<file path="config.mk">
export PLATFORM = asap7
export DESIGN_NAME = vram_arb
export DESIGN_NICKNAME = d
export VERILOG_FILES = /design/src/rtl/vram_arb.sv
export SDC_FILE = /design/constraint.sdc
export NUM_CORES = 1
export LEC_CHECK = 0
export ABC_CLOCK_PERIOD_IN_PS = 245
export BUFFER_PORTS_ARGS = -buffer_cell BUFx2_ASAP7_75t_R
export CAP_MARGIN = 10
export CELL_PAD_IN_SITES_DETAIL_PLACEMENT = 0
export CELL_PAD_IN_SITES_GLOBAL_PLACEMENT = 1
export CORE_ASPECT_RATIO = 1.5
export CORE_MARGIN = 1
export CORE_UTILIZATION = 31
export CORNER = TC
export CTS_CLUSTER_SIZE = 16
export DETAILED_ROUTE_END_ITERATION = 16
export GPL_TIMING_DRIVEN = 0
export PLACE_DENSITY_LB_ADDON = 0.1
export SLEW_MARGIN = 20
export SYNTH_ARGS = -nofsm -noshare
export SYNTH_HDL_FRONTEND = slang
export SYNTH_SLANG_ARGS = --single-unit
</file>
<file path="constraint.sdc">
# times in ps, capacitances in fF
create_clock -name clk -period 245 [get_ports clk]
set_input_delay 12.25 -clock clk [delete_from_list [all_inputs] [get_ports clk]]
set_output_delay 12.25 -clock clk [all_outputs]
set_load 0.5 [all_outputs]
</file>
<file path="src/rtl/vram_arb.sv">
// rtl/vram_arb.sv - VRAM arbiter: video / CPU / fill requesters onto one synchronous RAM port
//
// Purpose:
//   Chooses one winner at each rising edge and registers its address, write data
//   and write enable onto the RAM port. Video has priority. CPU and fill share the
//   remaining slots round-robin. A two-stage owner pipeline returns each read
//   (vid_valid / cpu_ack) and each write ack two edges after the grant.
//   Optional macro VRAM_ARB_STARVE_EN adds a saturating starvation counter that
//   forces a CPU slot after STARVE_LIMIT consecutive video wins and flags the lost
//   video slot on vid_stall.
//
// Ports:
//   clk, reset                      clock, asynchronous active-high reset
//   vid_req/vid_addr                fire-and-forget video fetch
//   vid_valid/vid_rdata/vid_stall   video response, lost-slot flag
//   cpu_req/cpu_we/cpu_addr/cpu_wdata, cpu_ack/cpu_rdata   CPU access
//   fill_req/fill_addr/fill_wdata, fill_ack                fill/clear writes
//   mem_addr/mem_wdata/mem_we, mem_rdata                   RAM port
module vram_arb #(
  parameter int ADDR_W       = 14,
  parameter int DATA_W       = 8,
  parameter int STARVE_LIMIT = 15
) (
  input  logic              clk,
  input  logic              reset,
  input  logic              vid_req,
  input  logic [ADDR_W-1:0] vid_addr,
  output logic              vid_valid,
  output logic [DATA_W-1:0] vid_rdata,
  input  logic              cpu_req,
  input  logic              cpu_we,
  input  logic [ADDR_W-1:0] cpu_addr,
  input  logic [DATA_W-1:0] cpu_wdata,
  output logic              cpu_ack,
  output logic [DATA_W-1:0] cpu_rdata,
  input  logic              fill_req,
  input  logic [ADDR_W-1:0] fill_addr,
  input  logic [DATA_W-1:0] fill_wdata,
  output logic              fill_ack,
  output logic [ADDR_W-1:0] mem_addr,
  output logic [DATA_W-1:0] mem_wdata,
  output logic              mem_we,
  input  logic [DATA_W-1:0] mem_rdata,
  output logic              vid_stall
);

  typedef enum logic [1:0] {
    OWN_NONE = 2'd0,
    OWN_VID  = 2'd1,
    OWN_CPU  = 2'd2,
    OWN_FILL = 2'd3
  } owner_e;

  owner_e              s1_q, s1_d, s2_q, s2_d, grant;
  logic [ADDR_W-1:0]   mem_addr_q, mem_addr_d;
  logic [DATA_W-1:0]   mem_wdata_q, mem_wdata_d;
  logic                mem_we_q, mem_we_d;
  logic                last_rr_q, last_rr_d;   // 0 = CPU granted last, 1 = fill
  logic                cpu_elig, fill_elig, force_cpu;

  // A requester stays ineligible while its grant sits in either pipeline stage,
  // which covers edges E1 and E2 where its req is still high.
  assign cpu_elig  = cpu_req  && (s1_q != OWN_CPU)  && (s2_q != OWN_CPU);
  assign fill_elig = fill_req && (s1_q != OWN_FILL) && (s2_q != OWN_FILL);

`ifdef VRAM_ARB_STARVE_EN
  localparam int CW = $clog2(STARVE_LIMIT + 1);
  localparam logic [CW-1:0] LIMIT = CW'(STARVE_LIMIT);

  logic [CW-1:0] starve_q, starve_d;
  logic          stall1_q, stall1_d, stall2_q, stall2_d;

  assign force_cpu = cpu_elig && (starve_q == LIMIT);

  always_comb begin
    starve_d = starve_q;
    if (!cpu_req || grant == OWN_CPU)
      starve_d = '0;
    else if (grant == OWN_VID && cpu_elig && starve_q != LIMIT)
      starve_d = starve_q + CW'(1);
    // Stall rides the pipeline so it lines up with the vid_valid it replaces.
    stall1_d = force_cpu && vid_req;
    stall2_d = stall1_q;
  end

  always_ff @(posedge clk or posedge reset) begin
    if (reset) begin
      starve_q <= '0;
      stall1_q <= 1'b0;
      stall2_q <= 1'b0;
    end else begin
      starve_q <= starve_d;
      stall1_q <= stall1_d;
      stall2_q <= stall2_d;
    end
  end

  assign vid_stall = stall2_q;
`else
  assign force_cpu = 1'b0;
  assign vid_stall = 1'b0;
`endif

  always_comb begin
    grant       = OWN_NONE;
    last_rr_d   = last_rr_q;
    mem_addr_d  = mem_addr_q;
    mem_wdata_d = mem_wdata_q;
    mem_we_d    = 1'b0;

    if (force_cpu)
      grant = OWN_CPU;
    else if (vid_req)
      grant = OWN_VID;
    else if (cpu_elig && fill_elig)
      grant = last_rr_q ? OWN_CPU : OWN_FILL;
    else if (cpu_elig)
      grant = OWN_CPU;
    else if (fill_elig)
      grant = OWN_FILL;

    case (grant)
      OWN_VID: begin
        mem_addr_d = vid_addr;
      end
      OWN_CPU: begin
        mem_addr_d  = cpu_addr;
        mem_wdata_d = cpu_wdata;
        mem_we_d    = cpu_we;
        last_rr_d   = 1'b0;
      end
      OWN_FILL: begin
        mem_addr_d  = fill_addr;
        mem_wdata_d = fill_wdata;
        mem_we_d    = 1'b1;
        last_rr_d   = 1'b1;
      end
      default: ;
    endcase

    s1_d = grant;
    s2_d = s1_q;
  end

  always_ff @(posedge clk or posedge reset) begin
    if (reset) begin
      s1_q        <= OWN_NONE;
      s2_q        <= OWN_NONE;
      mem_addr_q  <= '0;
      mem_wdata_q <= '0;
      mem_we_q    <= 1'b0;
      last_rr_q   <= 1'b1;
    end else begin
      s1_q        <= s1_d;
      s2_q        <= s2_d;
      mem_addr_q  <= mem_addr_d;
      mem_wdata_q <= mem_wdata_d;
      mem_we_q    <= mem_we_d;
      last_rr_q   <= last_rr_d;
    end
  end

  assign mem_addr  = mem_addr_q;
  assign mem_wdata = mem_wdata_q;
  assign mem_we    = mem_we_q;

  // Stage 2 owner coincides with the RAM returning data for that slot.
  assign vid_valid = (s2_q == OWN_VID);
  assign cpu_ack   = (s2_q == OWN_CPU);
  assign fill_ack  = (s2_q == OWN_FILL);
  assign vid_rdata = mem_rdata;
  assign cpu_rdata = mem_rdata;

endmodule

</file>
==> metrics.md, run 1 <==
| Metric | Value |
|---|---|
| Commonest non-fill, non-tap cell in the layout | `BUFx2` |
| Standard-cell row count | `41` |
| H-tree depth | `1` |
| Antenna viol nets, final | `0` |
| Slew margin rel. | `0.7867` |
| Setup CP Type | `flop to flop` |
| Routed len/inst | `1.496 um` |
| #FFs+latches synth | `28` |
| Post-Synthesis Cells | `182` |
| Area added between synthesis and finish | `76.00%` |
| Failing checks | `negative hold slack, negative setup slack` |
| WL M3 | `389 um` |
| DR WL M4 | `53 um` |
| Crit path launch | `s1_q[0]` |
| Area post-placement | `37.00 um^2` |
| Clock transition at path regs | `30 ps` |
| R2R cell count | `6` |
| Worst Skew | `3.850 ps` |
| Area occupied by multi-input gates | `10.83 um^2` |
| Root Driver | `BUFx4` |
| VDD IR-drop max | `2824 uV` |
| Commonest cells after routing, fill and taps aside | `BUFx2 (214), INVx1 (28), DFFASRHQNx1 (28), TIEHIx1 (28), AOI22x1 (24)` |
| Arrival @ worst endpoint | `285 ps` |
| GP Congestion | `0.5098` |
| Hold_ws | `-1.574 ps` |
| Distinct cells, synth | `25` |
| Reg2reg setup slack | `-3 ps` |
| Vias per inst | `5.133` |
| Worst setup EP type | `flop` |
| Design area | `45.34 um^2` |
| Max-cap viol count | `0` |
| Fin worst setup slack | `-3.037 ps` |
| Routed WL | `751 um` |
| Die Area | `124.3 um^2` |
| Antenna Cells | `0` |
| CTS tree | `done` |
| Vias in the first global route | `2762` |
| Die X | `9.443 um` |
| IO Pins | `115` |
| Leak Pwr | `33.03 nW` |
| Status | `finished with violations` |
| Syn_area_per_cell | `0.1416 um^2` |
| Max-slew violations | `0` |
| Proportion of layout cells with a drive suffix above 1 | `0.6381` |
| YS warnings | `1` |
| Reg area | `10.61 um^2` |
| Initial DRT Pass Iterations | `4` |
| Pwr Density | `9461 mW/mm^2` |
| Post-Syn Area | `25.76 um^2` |
| WP data required | `282 ps` |
| Fin crit share | `1.012` |
| Detailed Place HPWL | `530.4 um` |
| CTS sink cnt | `28` |
| FMAX | `4.032 GHz` |
| Vias post-DR | `2577` |
| Final net count | `493` |
| M2 Wirelength | `234 um` |
| Largest net degree at the start of global routing | `29` |
| Cts bufs inserted | `3` |
| Worst Tran Pin Value | `68.25 ps` |
| GRT Total Usage | `0.07475` |
| Sequential area share after synthesis | `0.4120` |
| Fraction of registers with async set/reset | `1.000` |
| Die H | `13.17 um` |
| Final Util | `0.5537` |
| Clock Path Buffers | `2` |
| Worst-Skew Late Latency | `56 ps` |
| Fin crit period | `248.0 ps` |
| Top FF cell, synth | `DFFASRHQNx1` |
| Max FO, Critical Path | `5` |
| Worst reg2reg path endpoint | `mem_addr[0]` |
| Grt total ovfl | `0` |
| Hold Vio Cnt, Final | `4` |
| Min-Delay Path Class | `input pin to asynchronous set/reset pin` |
| Starting Density | `0.3146` |
| First-pass GRT wire length | `1202 um` |
| Initial detailed-routing violation count | `46` |
| Crit path to | `mem_addr[0]` |
| Filler cells | `482` |
| Reg-to-reg critical path startpoint | `s1_q[0]` |
| RSZ-0062 raised after global routing | `yes` |
| Core area | `81.90 um^2` |
| IO Port Bufs | `104` |
| Critical Path Source Type | `flop` |
| # setup viols final | `6` |
| Drt drc | `0` |
-- how the worst min path moves through the flow --
stage,from,end,cells past startpoint
2_1_floorplan,cpu_wdata[0],mem_wdata[0],2
3_3_place_gp,cpu_wdata[0],mem_wdata[0],3
3_5_place_dp,cpu_wdata[3],mem_wdata[3],3
4_1_cts,vid_req,mem_addr[11],3
5_1_grt,reset,mem_addr[0],4
6_report,reset,mem_addr[0],4
-- state kept, by name, summed over array words and instances (netlist names) --
register   cells
last_rr_q      1
mem_addr      14
s1_q           2
mem_we         1
s2_q           2
mem_wdata      8
-- area by class of cell --
type / instances / share of cell area
clock buffers: 4 / 0.01061
flip-flops and latches: 28 / 0.2341
tie cells: 29 / 0.02797
plain buffers: 29 / 0.05916
well taps: 82 / 0.05273
inverters: 30 / 0.02958
repair buffers: 209 / 0.3469
multi-input cells: 91 / 0.2389
-- synth_stat cells, drive strengths merged (6+ instances only) --
| library cell | instances | area, um^2 |
|---|---|---|
| NOR2 | 10 | 0.8748 |
| AOI22 | 24 | 3.499 |
| BUF | 31 | 2.945 |
| DFFASRHQN | 28 | 10.61 |
| OA211 | 8 | 0.9331 |
| OAI22 | 9 | 1.312 |
| OA21 | 11 | 1.123 |
| AO22 | 6 | 0.7873 |
| NAND2 | 7 | 0.6124 |
| INV | 30 | 1.341 |
| OR3 | 8 | 0.6998 |
-- layer usage --
metal	part of all wire	track usage	vias up
M1	-	-	1052
M2	0.31	0.1227	1302
M3	0.52	0.1703	147
M4	0.071	0.02237	76
M5	0.099	0.04650	0
M6	0	0	0
M7	0	0	-
-- worst max-delay path, stage by stage (launching register included) --
cell and delay (ps):
DFFASRHQNx1 69, BUFx3 23, AOI221x1 29, OA21x2 36
BUFx6f 23, OR3x1 31, AOI22x1 16
-- per-stage QoR --
step | TNS [ps] | total power [W] | hold slack (ps) | setup WS [ps] | instances
floorplan | -43.26 | 0.0002613 | 18.82 | -14.00 | 209
global placement | -321.8 | 0.0003206 | 37.58 | -35.68 | 395
detailed placement | -307.5 | 0.0003209 | 37.72 | -36.45 | 395
CTS | -22.18 | 0.0004269 | 3.004 | -3.580 | 494
global route | -130.4 | 0.0004458 | 0.3837 | -12.80 | 502
finish | -7.278 | 0.0004290 | -1.574 | -3.037 | 502
-- cells by family (layout without fill, tap and decap cells) --
group	after synthesis	in the layout	share of synthesized area
other	2	29	0.003396
buffers and inverters	61	272	0.1664
flip-flops	28	28	0.4120
AND/OR/NAND/NOR	28	28	0.09564
AO/OA/AOI/OAI	63	63	0.3226
-- report_power, final --
group          switching [W]  internal (W)
Combinational      0.0000805      0.000112
Sequential         0.0000178      0.000141
Clock              0.0000414     0.0000361
-- what timing repair did --
action,CTS,global route
gates resized for setup,2,2
hold buffers,85,3
cloned,1,1
endpoints found under the hold margin,23,5
setup endpoints to repair,23,19
setup buffers,10,3
pin swaps,1,5
Note: power is estimated with default switching activity, not from simulation.
==> inputs of run 2 (changes only) <==
--- a/config.mk
+++ b/config.mk
@@ -18,6 +18,7 @@
 export DETAILED_ROUTE_END_ITERATION = 16
 export GPL_TIMING_DRIVEN = 0
 export PLACE_DENSITY_LB_ADDON = 0.1
+export SETUP_SLACK_MARGIN = 20.0
 export SLEW_MARGIN = 20
 export SYNTH_ARGS = -nofsm -noshare
 export SYNTH_HDL_FRONTEND = slang
==> run 2 against run 1 <==
The flow still finishes with violations (negative hold slack, negative setup slack). Clock power is 20% lower. Worst hold slack worse by 1.4 ps. Final cell count down 0.40%. Combinational power up 3%. Sequential share of layout area shrank 0.13 points. Total power fell by 2.0%. Global-route usage rose by 0.056 points. Wire length increased by 1.6%. Sequential power about the same. Via count grew 2.9%. First-iteration DRC count rose by 6.5%. Final area grew 0.55%. Largest cell class unchanged.
==> metrics.md, run 2 (synthesized netlist as in run 1, its figures left out) <==
| Metric | Value |
|---|---|
| Min-Delay Path Class | `input pin to asynchronous set/reset pin` |
| Max-slew violations | `0 (unchanged)` |
| GRT Total Usage | `0.07531 (+0.0005650)` |
| Worst Tran Pin Value | `125.3 ps (+57.02 ps)` |
| Failing checks | `negative hold slack, negative setup slack` |
| Grt total ovfl | `0 (unchanged)` |
| # setup viols final | `7 (+1)` |
| Worst Skew | `3.130 ps (-0.7198 ps)` |
| Routed WL | `763 um (+1.6%)` |
| Cts bufs inserted | `3 (unchanged)` |
| Die H | `13.17 um (unchanged)` |
| Hold_ws | `-2.977 ps (-1.403 ps)` |
| RSZ-0062 raised after global routing | `yes` |
| Largest net degree at the start of global routing | `29 (unchanged)` |
| Commonest non-fill, non-tap cell in the layout | `BUFx2` |
| IO Port Bufs | `104 (unchanged)` |
| FMAX | `4.026 GHz (-0.13%)` |
| Slew margin rel. | `0.6086 (-0.1782)` |
| Filler cells | `470 (-2.5%)` |
| Commonest cells after routing, fill and taps aside | `BUFx2 (211), DFFASRHQNx1 (28), TIEHIx1 (28)` |
| Design area | `45.59 um^2 (+0.55%)` |
| Setup CP Type | `flop to flop` |
| Dpl ws | `-36.36 ps (+0.09590 ps)` |
| IO Pins | `115 (unchanged)` |
| Area added between synthesis and finish | `76.97%` |
| Starting Density | `0.3146 (unchanged)` |
| Vias post-DR | `2651 (+2.9%)` |
| Initial DRT Pass Iterations | `3 (-1)` |
| Die Area | `124.3 um^2 (unchanged)` |
| Die X | `9.443 um (unchanged)` |
| Arrival @ worst endpoint | `285 ps (about the same)` |
| Max reg flops | `14 (unchanged)` |
| Leak Pwr | `33.80 nW (+2.3%)` |
| Final net count | `492 (-0.20%)` |
| CTS sink cnt | `28 (unchanged)` |
| WP data required | `282 ps (about the same)` |
| Vias in the first global route | `2714 (-1.7%)` |
| Antenna viol nets, final | `0 (unchanged)` |
| Clock transition at path regs | `29 ps (-2 ps)` |
| Worst-Skew Late Latency | `55 ps (about the same)` |
| Max FO, Critical Path | `8 (+3)` |
| VDD IR-drop max | `2888 uV (+2.3%)` |
| GP Congestion | `0.5247 (+2.9%)` |
| Standard-cell row count | `41 (unchanged)` |
| Core area | `81.90 um^2 (unchanged)` |
| Proportion of layout cells with a drive suffix above 1 | `0.6411 (+0.003053)` |
| Critical Path Source Type | `flop` |
| Status | `finished with violations` |
| Root Driver | `BUFx4` |
| Max-cap viol count | `0 (unchanged)` |
| Pwr Density | `9225 mW/mm^2 (-2.5%)` |
| Initial detailed-routing violation count | `49 (+6.5%)` |
| Design Power | `0.0004206 W (-2.0%)` |
| CTS tree | `done` |
| Fin crit period | `248.4 ps (+0.3233 ps)` |
| Fin crit share | `1.014 (+0.001320)` |
| Antenna Cells | `0 (unchanged)` |
| Routed len/inst | `1.526 um (+2.0%)` |
| Drt drc | `0 (unchanged)` |
| Fin worst setup slack | `-3.360 ps (-0.3233 ps)` |
| Clock Path Buffers | `2 (unchanged)` |
| First-pass GRT wire length | `1221 um (+1.6%)` |
| Worst setup EP type | `flop` |
| H-tree depth | `1 (unchanged)` |
| Area post-placement | `37.03 um^2 (about the same)` |
| Vias per inst | `5.302 (+3.3%)` |
| Detailed Place HPWL | `531.9 um (+0.28%)` |
| Hold Vio Cnt, Final | `10 (+6)` |
run 2: final timing paths:
path | startpoint | end | slack (ps) | cells past startpoint
max | s2_q[0] | mem_addr[0] | -3 | 8
min | reset | mem_addr[12] | -3 | 3
max in group asynchronous | reset | last_rr_q | 186 | 3
min in group clk | vid_req | mem_addr[11] | 5 | 3
max reg2reg | s2_q[0] | mem_addr[0] | -3 | 8
min reg2reg | s1_q[1] | s2_q[1] | 55 | 1
run 2: through the flow:
stage | hold WS, ps | utilization | setup TNS (ps) | cells
after floorplan | 18.82 | - | -43.26 | 209
after global placement | 37.62 | 0.4522 | -307.1 | 395
after detailed placement | 37.78 | 0.4522 | -309.3 | 395
after CTS | 5.350 | 0.5523 | -1.440 | 498
after global routing | 2.191 | 0.5567 | -97.72 | 500
final | -2.977 | 0.5567 | -8.163 | 500
run 2: critical path, cell delays in order, from the launching register on:
cell	delay (ps)
DFFASRHQNx1	64
BUFx6f	23
BUFx6f	17
OAI21x1	19
BUFx6f	23
OA211x2	26
BUFx6f	22
AOI22x1	16
AOI22x1	17
run 2: timing repair:
action,4_1_cts,5_1_grt
pin swaps,13,3
resized for setup,7,4
hold endpoints to repair,23,27
hold buffers,85,1
gates cloned,2,0
setup endpoints to repair,24,25
setup buffers,13,1
run 2: layout make-up:
| class | count | area, um^2 | area share |
|---|---|---|---|
| Inverter | 30 | 1.356 | 0.02974 |
| Clock buffer | 3 | 0.3062 | 0.006716 |
| Sequential cell | 28 | 10.61 | 0.2328 |
| Timing Repair Buffer | 206 | 15.70 | 0.3444 |
| Tap cell | 82 | 2.391 | 0.05245 |
| Buffer | 31 | 3.003 | 0.06588 |
| Multi-Input combinational cell | 91 | 10.95 | 0.2402 |
| Tie cell | 29 | 1.268 | 0.02782 |
run 2: layer usage:
metal  vias up  routed length (um)  share of wire  global-route usage
M5           0                  68          0.089             0.04189
M2        1369                 239           0.31              0.1303
M6           0                   0              0                   0
M7           -                   0              0                   0
M1        1049                   -              -                   -
M3         152                 405           0.53              0.1715
M4          81                  49          0.064             0.02037
run 2: report_power, final:
part           internal (W)  switching, W
logic              0.000118     0.0000817
registers          0.000141     0.0000185
clock network     0.0000226     0.0000394
==> inputs of run 3 (changes only) <==
--- a/config.mk
+++ b/config.mk
@@ -7,7 +7,6 @@
 export LEC_CHECK = 0
 export ABC_CLOCK_PERIOD_IN_PS = 245
 export BUFFER_PORTS_ARGS = -buffer_cell BUFx2_ASAP7_75t_R
-export CAP_MARGIN = 10
 export CELL_PAD_IN_SITES_DETAIL_PLACEMENT = 0
 export CELL_PAD_IN_SITES_GLOBAL_PLACEMENT = 1
 export CORE_ASPECT_RATIO = 1.5
@@ -17,6 +16,7 @@
 export CTS_CLUSTER_SIZE = 16
 export DETAILED_ROUTE_END_ITERATION = 16
 export GPL_TIMING_DRIVEN = 0
+export HOLD_SLACK_MARGIN = 8.0
 export PLACE_DENSITY_LB_ADDON = 0.1
 export SETUP_SLACK_MARGIN = 20.0
 export SLEW_MARGIN = 20
==> run 3 against run 2 <==
Final area increased by 3.7%. Utilization rose by 2.0 points. The flow finishes with violations (negative setup slack). Sequential power hardly changed. Global-route usage increased by 0.19 points. Clock skew shrank 0.18 ps. Flip-flop and latch count unchanged. Worst hold slack better by 9.8 ps. Critical path type unchanged.
==> metrics.md, run 3 (synthesized netlist as in run 1, its figures left out) <==
| Metric | Value |
|---|---|
| Dpl ws | `-36.36 ps (unchanged)` |
| Design area | `47.27 um^2 (+3.7%)` |
| Max-cap viol count | `0 (unchanged)` |
| Initial detailed-routing violation count | `39 (-20%)` |
| Routed len/inst | `1.512 um (-0.89%)` |
| Die X | `9.443 um (unchanged)` |
| Hold Vio Cnt, Final | `0 (-10)` |
| Standard-cell row count | `41 (unchanged)` |
| Root Driver | `BUFx4` |
| RSZ-0062 raised after global routing | `yes` |
| Pwr Density | `9050 mW/mm^2 (-1.9%)` |
| Starting Density | `0.3146 (unchanged)` |
| Status | `finished with violations` |
| Combinational share of power | `0.482 (+0.008)` |
| Area added between synthesis and finish | `83.47%` |
| Fin crit period | `246.5 ps (-1.846 ps)` |
| Worst-Skew Late Latency | `55 ps (about the same)` |
| Power Internal | `0.0002855 W (+1.7%)` |
| Max reg flops | `14 (unchanged)` |
| Cts bufs inserted | `3 (unchanged)` |
| Switching power total | `0.0001422 W (+1.8%)` |
| Setup TNS | `-4.240 ps (+3.923 ps)` |
| Fin worst setup slack | `-1.514 ps (+1.846 ps)` |
| R2R cell count | `8 (unchanged)` |
| Reg2reg setup slack | `-2 ps (+2 ps)` |
| Detailed Place HPWL | `531.9 um (unchanged)` |
| IO Port Bufs | `104 (unchanged)` |
| Drt drc | `0 (unchanged)` |
| Critical Path Source Type | `flop` |
| Vias per inst | `5.281 (-0.39%)` |
| Fin crit share | `1.006 (-0.007536)` |
| Slew margin rel. | `0.6072 (-0.001367)` |
| Grt total ovfl | `0 (unchanged)` |
| Worst Skew | `2.948 ps (-0.1818 ps)` |
| Commonest cells after routing, fill and taps aside | `BUFx2 (234), DFFASRHQNx1 (28), TIEHIx1 (28)` |
| Highest metal used | `M5` |
| Largest net degree at the start of global routing | `29 (unchanged)` |
| Final Util | `0.5772 (+0.02047)` |
| Clock Path Buffers | `2 (unchanged)` |
| Filler cells | `465 (-1.1%)` |
| Antenna viol nets, final | `0 (unchanged)` |
| Min-Delay Path Class | `input pin to flop` |
| Max FO, Critical Path | `8 (unchanged)` |
| First-pass GRT wire length | `1251 um (+2.5%)` |
| Die H | `13.17 um (unchanged)` |
| CTS sink cnt | `28 (unchanged)` |
| CTS tree | `done` |
| Proportion of layout cells with a drive suffix above 1 | `0.6599 (+0.01872)` |
| Worst reg2reg path endpoint | `mem_addr[0]` |
| Crit path to | `mem_addr[0]` |
| H-tree depth | `1 (unchanged)` |
| Leak Pwr | `35.36 nW (+4.6%)` |
| Clock transition at path regs | `29 ps (about the same)` |
| Seq pwr share | `0.372 (-0.007)` |
| Initial DRT Pass Iterations | `3 (unchanged)` |
| Worst Tran Pin Value | `125.7 ps (+0.4375 ps)` |
| Final net count | `515 (+4.7%)` |
| Worst setup EP type | `flop` |
| Arrival @ worst endpoint | `283 ps (-2 ps)` |
| # setup viols final | `6 (-1)` |
| Max-slew violations | `0 (unchanged)` |
| Failing checks | `negative setup slack` |
| Hold Path Origin | `cpu_wdata[2]` |
| GP Congestion | `0.5247 (unchanged)` |
| Hold_ws | `6.785 ps (+9.762 ps)` |
| Setup CP Type | `flop to flop` |
| Vias post-DR | `2762 (+4.2%)` |
| WL M3 | `424 um (+4.7%)` |
| Core area | `81.90 um^2 (unchanged)` |
| IO Pins | `115 (unchanged)` |
| Crit path launch | `s2_q[0]` |
| FMAX | `4.057 GHz (+0.75%)` |
| Clock power share | `0.146 (about the same)` |
| Vias in the first global route | `2803 (+3.3%)` |
| Commonest non-fill, non-tap cell in the layout | `BUFx2` |
| GRT Total Usage | `0.07725 (+0.001935)` |
| Die Area | `124.3 um^2 (unchanged)` |
| Antenna Cells | `0 (unchanged)` |
| Sw frac | `0.3325 (+0.0003527)` |
| VDD IR-drop max | `2903 uV (+0.51%)` |
| M2 Wirelength | `238 um (-0.42%)` |
| DR WL M4 | `61 um (+24%)` |
| Area post-placement | `37.03 um^2 (unchanged)` |
| WP data required | `282 ps (about the same)` |
| Reg-to-reg critical path startpoint | `s2_q[0]` |
| Routed WL | `791 um (+3.7%)` |
## run 3: metrics by stage
| stage | power (W) | instances |
|---|---|---|
| global route | 0.0004448 | 523 |
| detailed placement | 0.0003212 | 395 |
| floorplan | 0.0002615 | 209 |
| global placement | 0.0003208 | 395 |
| finish | 0.0004278 | 523 |
| CTS | 0.0004261 | 514 |
## run 3: worst min-delay path by stage
stage                         to  slack [ps]  depth (start not counted)
CTS                 mem_wdata[5]           6                          5
global placement    mem_wdata[1]          38                          3
floorplan           mem_wdata[0]          19                          2
detailed placement  mem_wdata[6]          38                          3
global route        mem_wdata[3]           8                          5
finish              mem_wdata[2]           7                          5
## run 3: critical path, cell delays in order, from the launching register on
cell and delay [ps]:
DFFASRHQNx1 64, BUFx6f 23, BUFx6f 17, OAI21x1 19
BUFx6f 23, OA211x2 26, BUFx6f 23, AOI22x1 15
AOI22x1 16
## run 3: power by group through the flow
stage / Clock [W] / Combinational (W) / Sequential [W]
floorplan: 0 / 0.000101 / 0.000161
finish: 0.0000624 / 0.000206 / 0.000159
detailed placement: 0 / 0.000158 / 0.000163
global route: 0.0000669 / 0.000217 / 0.000161
CTS: 0.0000644 / 0.000202 / 0.000160
global placement: 0 / 0.000158 / 0.000163
## run 3: layout make-up
type / count / area, um^2 / share of cell area
well taps: 82 / 2.391 / 0.05059
tie cells: 29 / 1.268 / 0.02684
clock buffers: 3 / 0.3062 / 0.006477
flip-flops and latches: 28 / 10.61 / 0.2246
plain buffers: 31 / 3.003 / 0.06354
inverters: 30 / 1.356 / 0.02869
multi-input cells: 91 / 10.95 / 0.2316
repair buffers: 229 / 17.38 / 0.3677
## run 3: repair_timing
action                                  in CTS  in global routing
setup buffers                               13                  1
hold buffers                               101                  8
endpoints found under the hold margin       23                 32
gates resized for setup                      7                  4
endpoints found under the setup margin      24                 25
pin swaps                                   13                  3
gates cloned                                 2                  0
## run 3: per-layer routing
metal  track usage  up-vias
M5         0.04156        0
M6               0        0
M1               -     1095
M7               0        -
M2          0.1294     1428
M3          0.1774      160
M4         0.02504       79
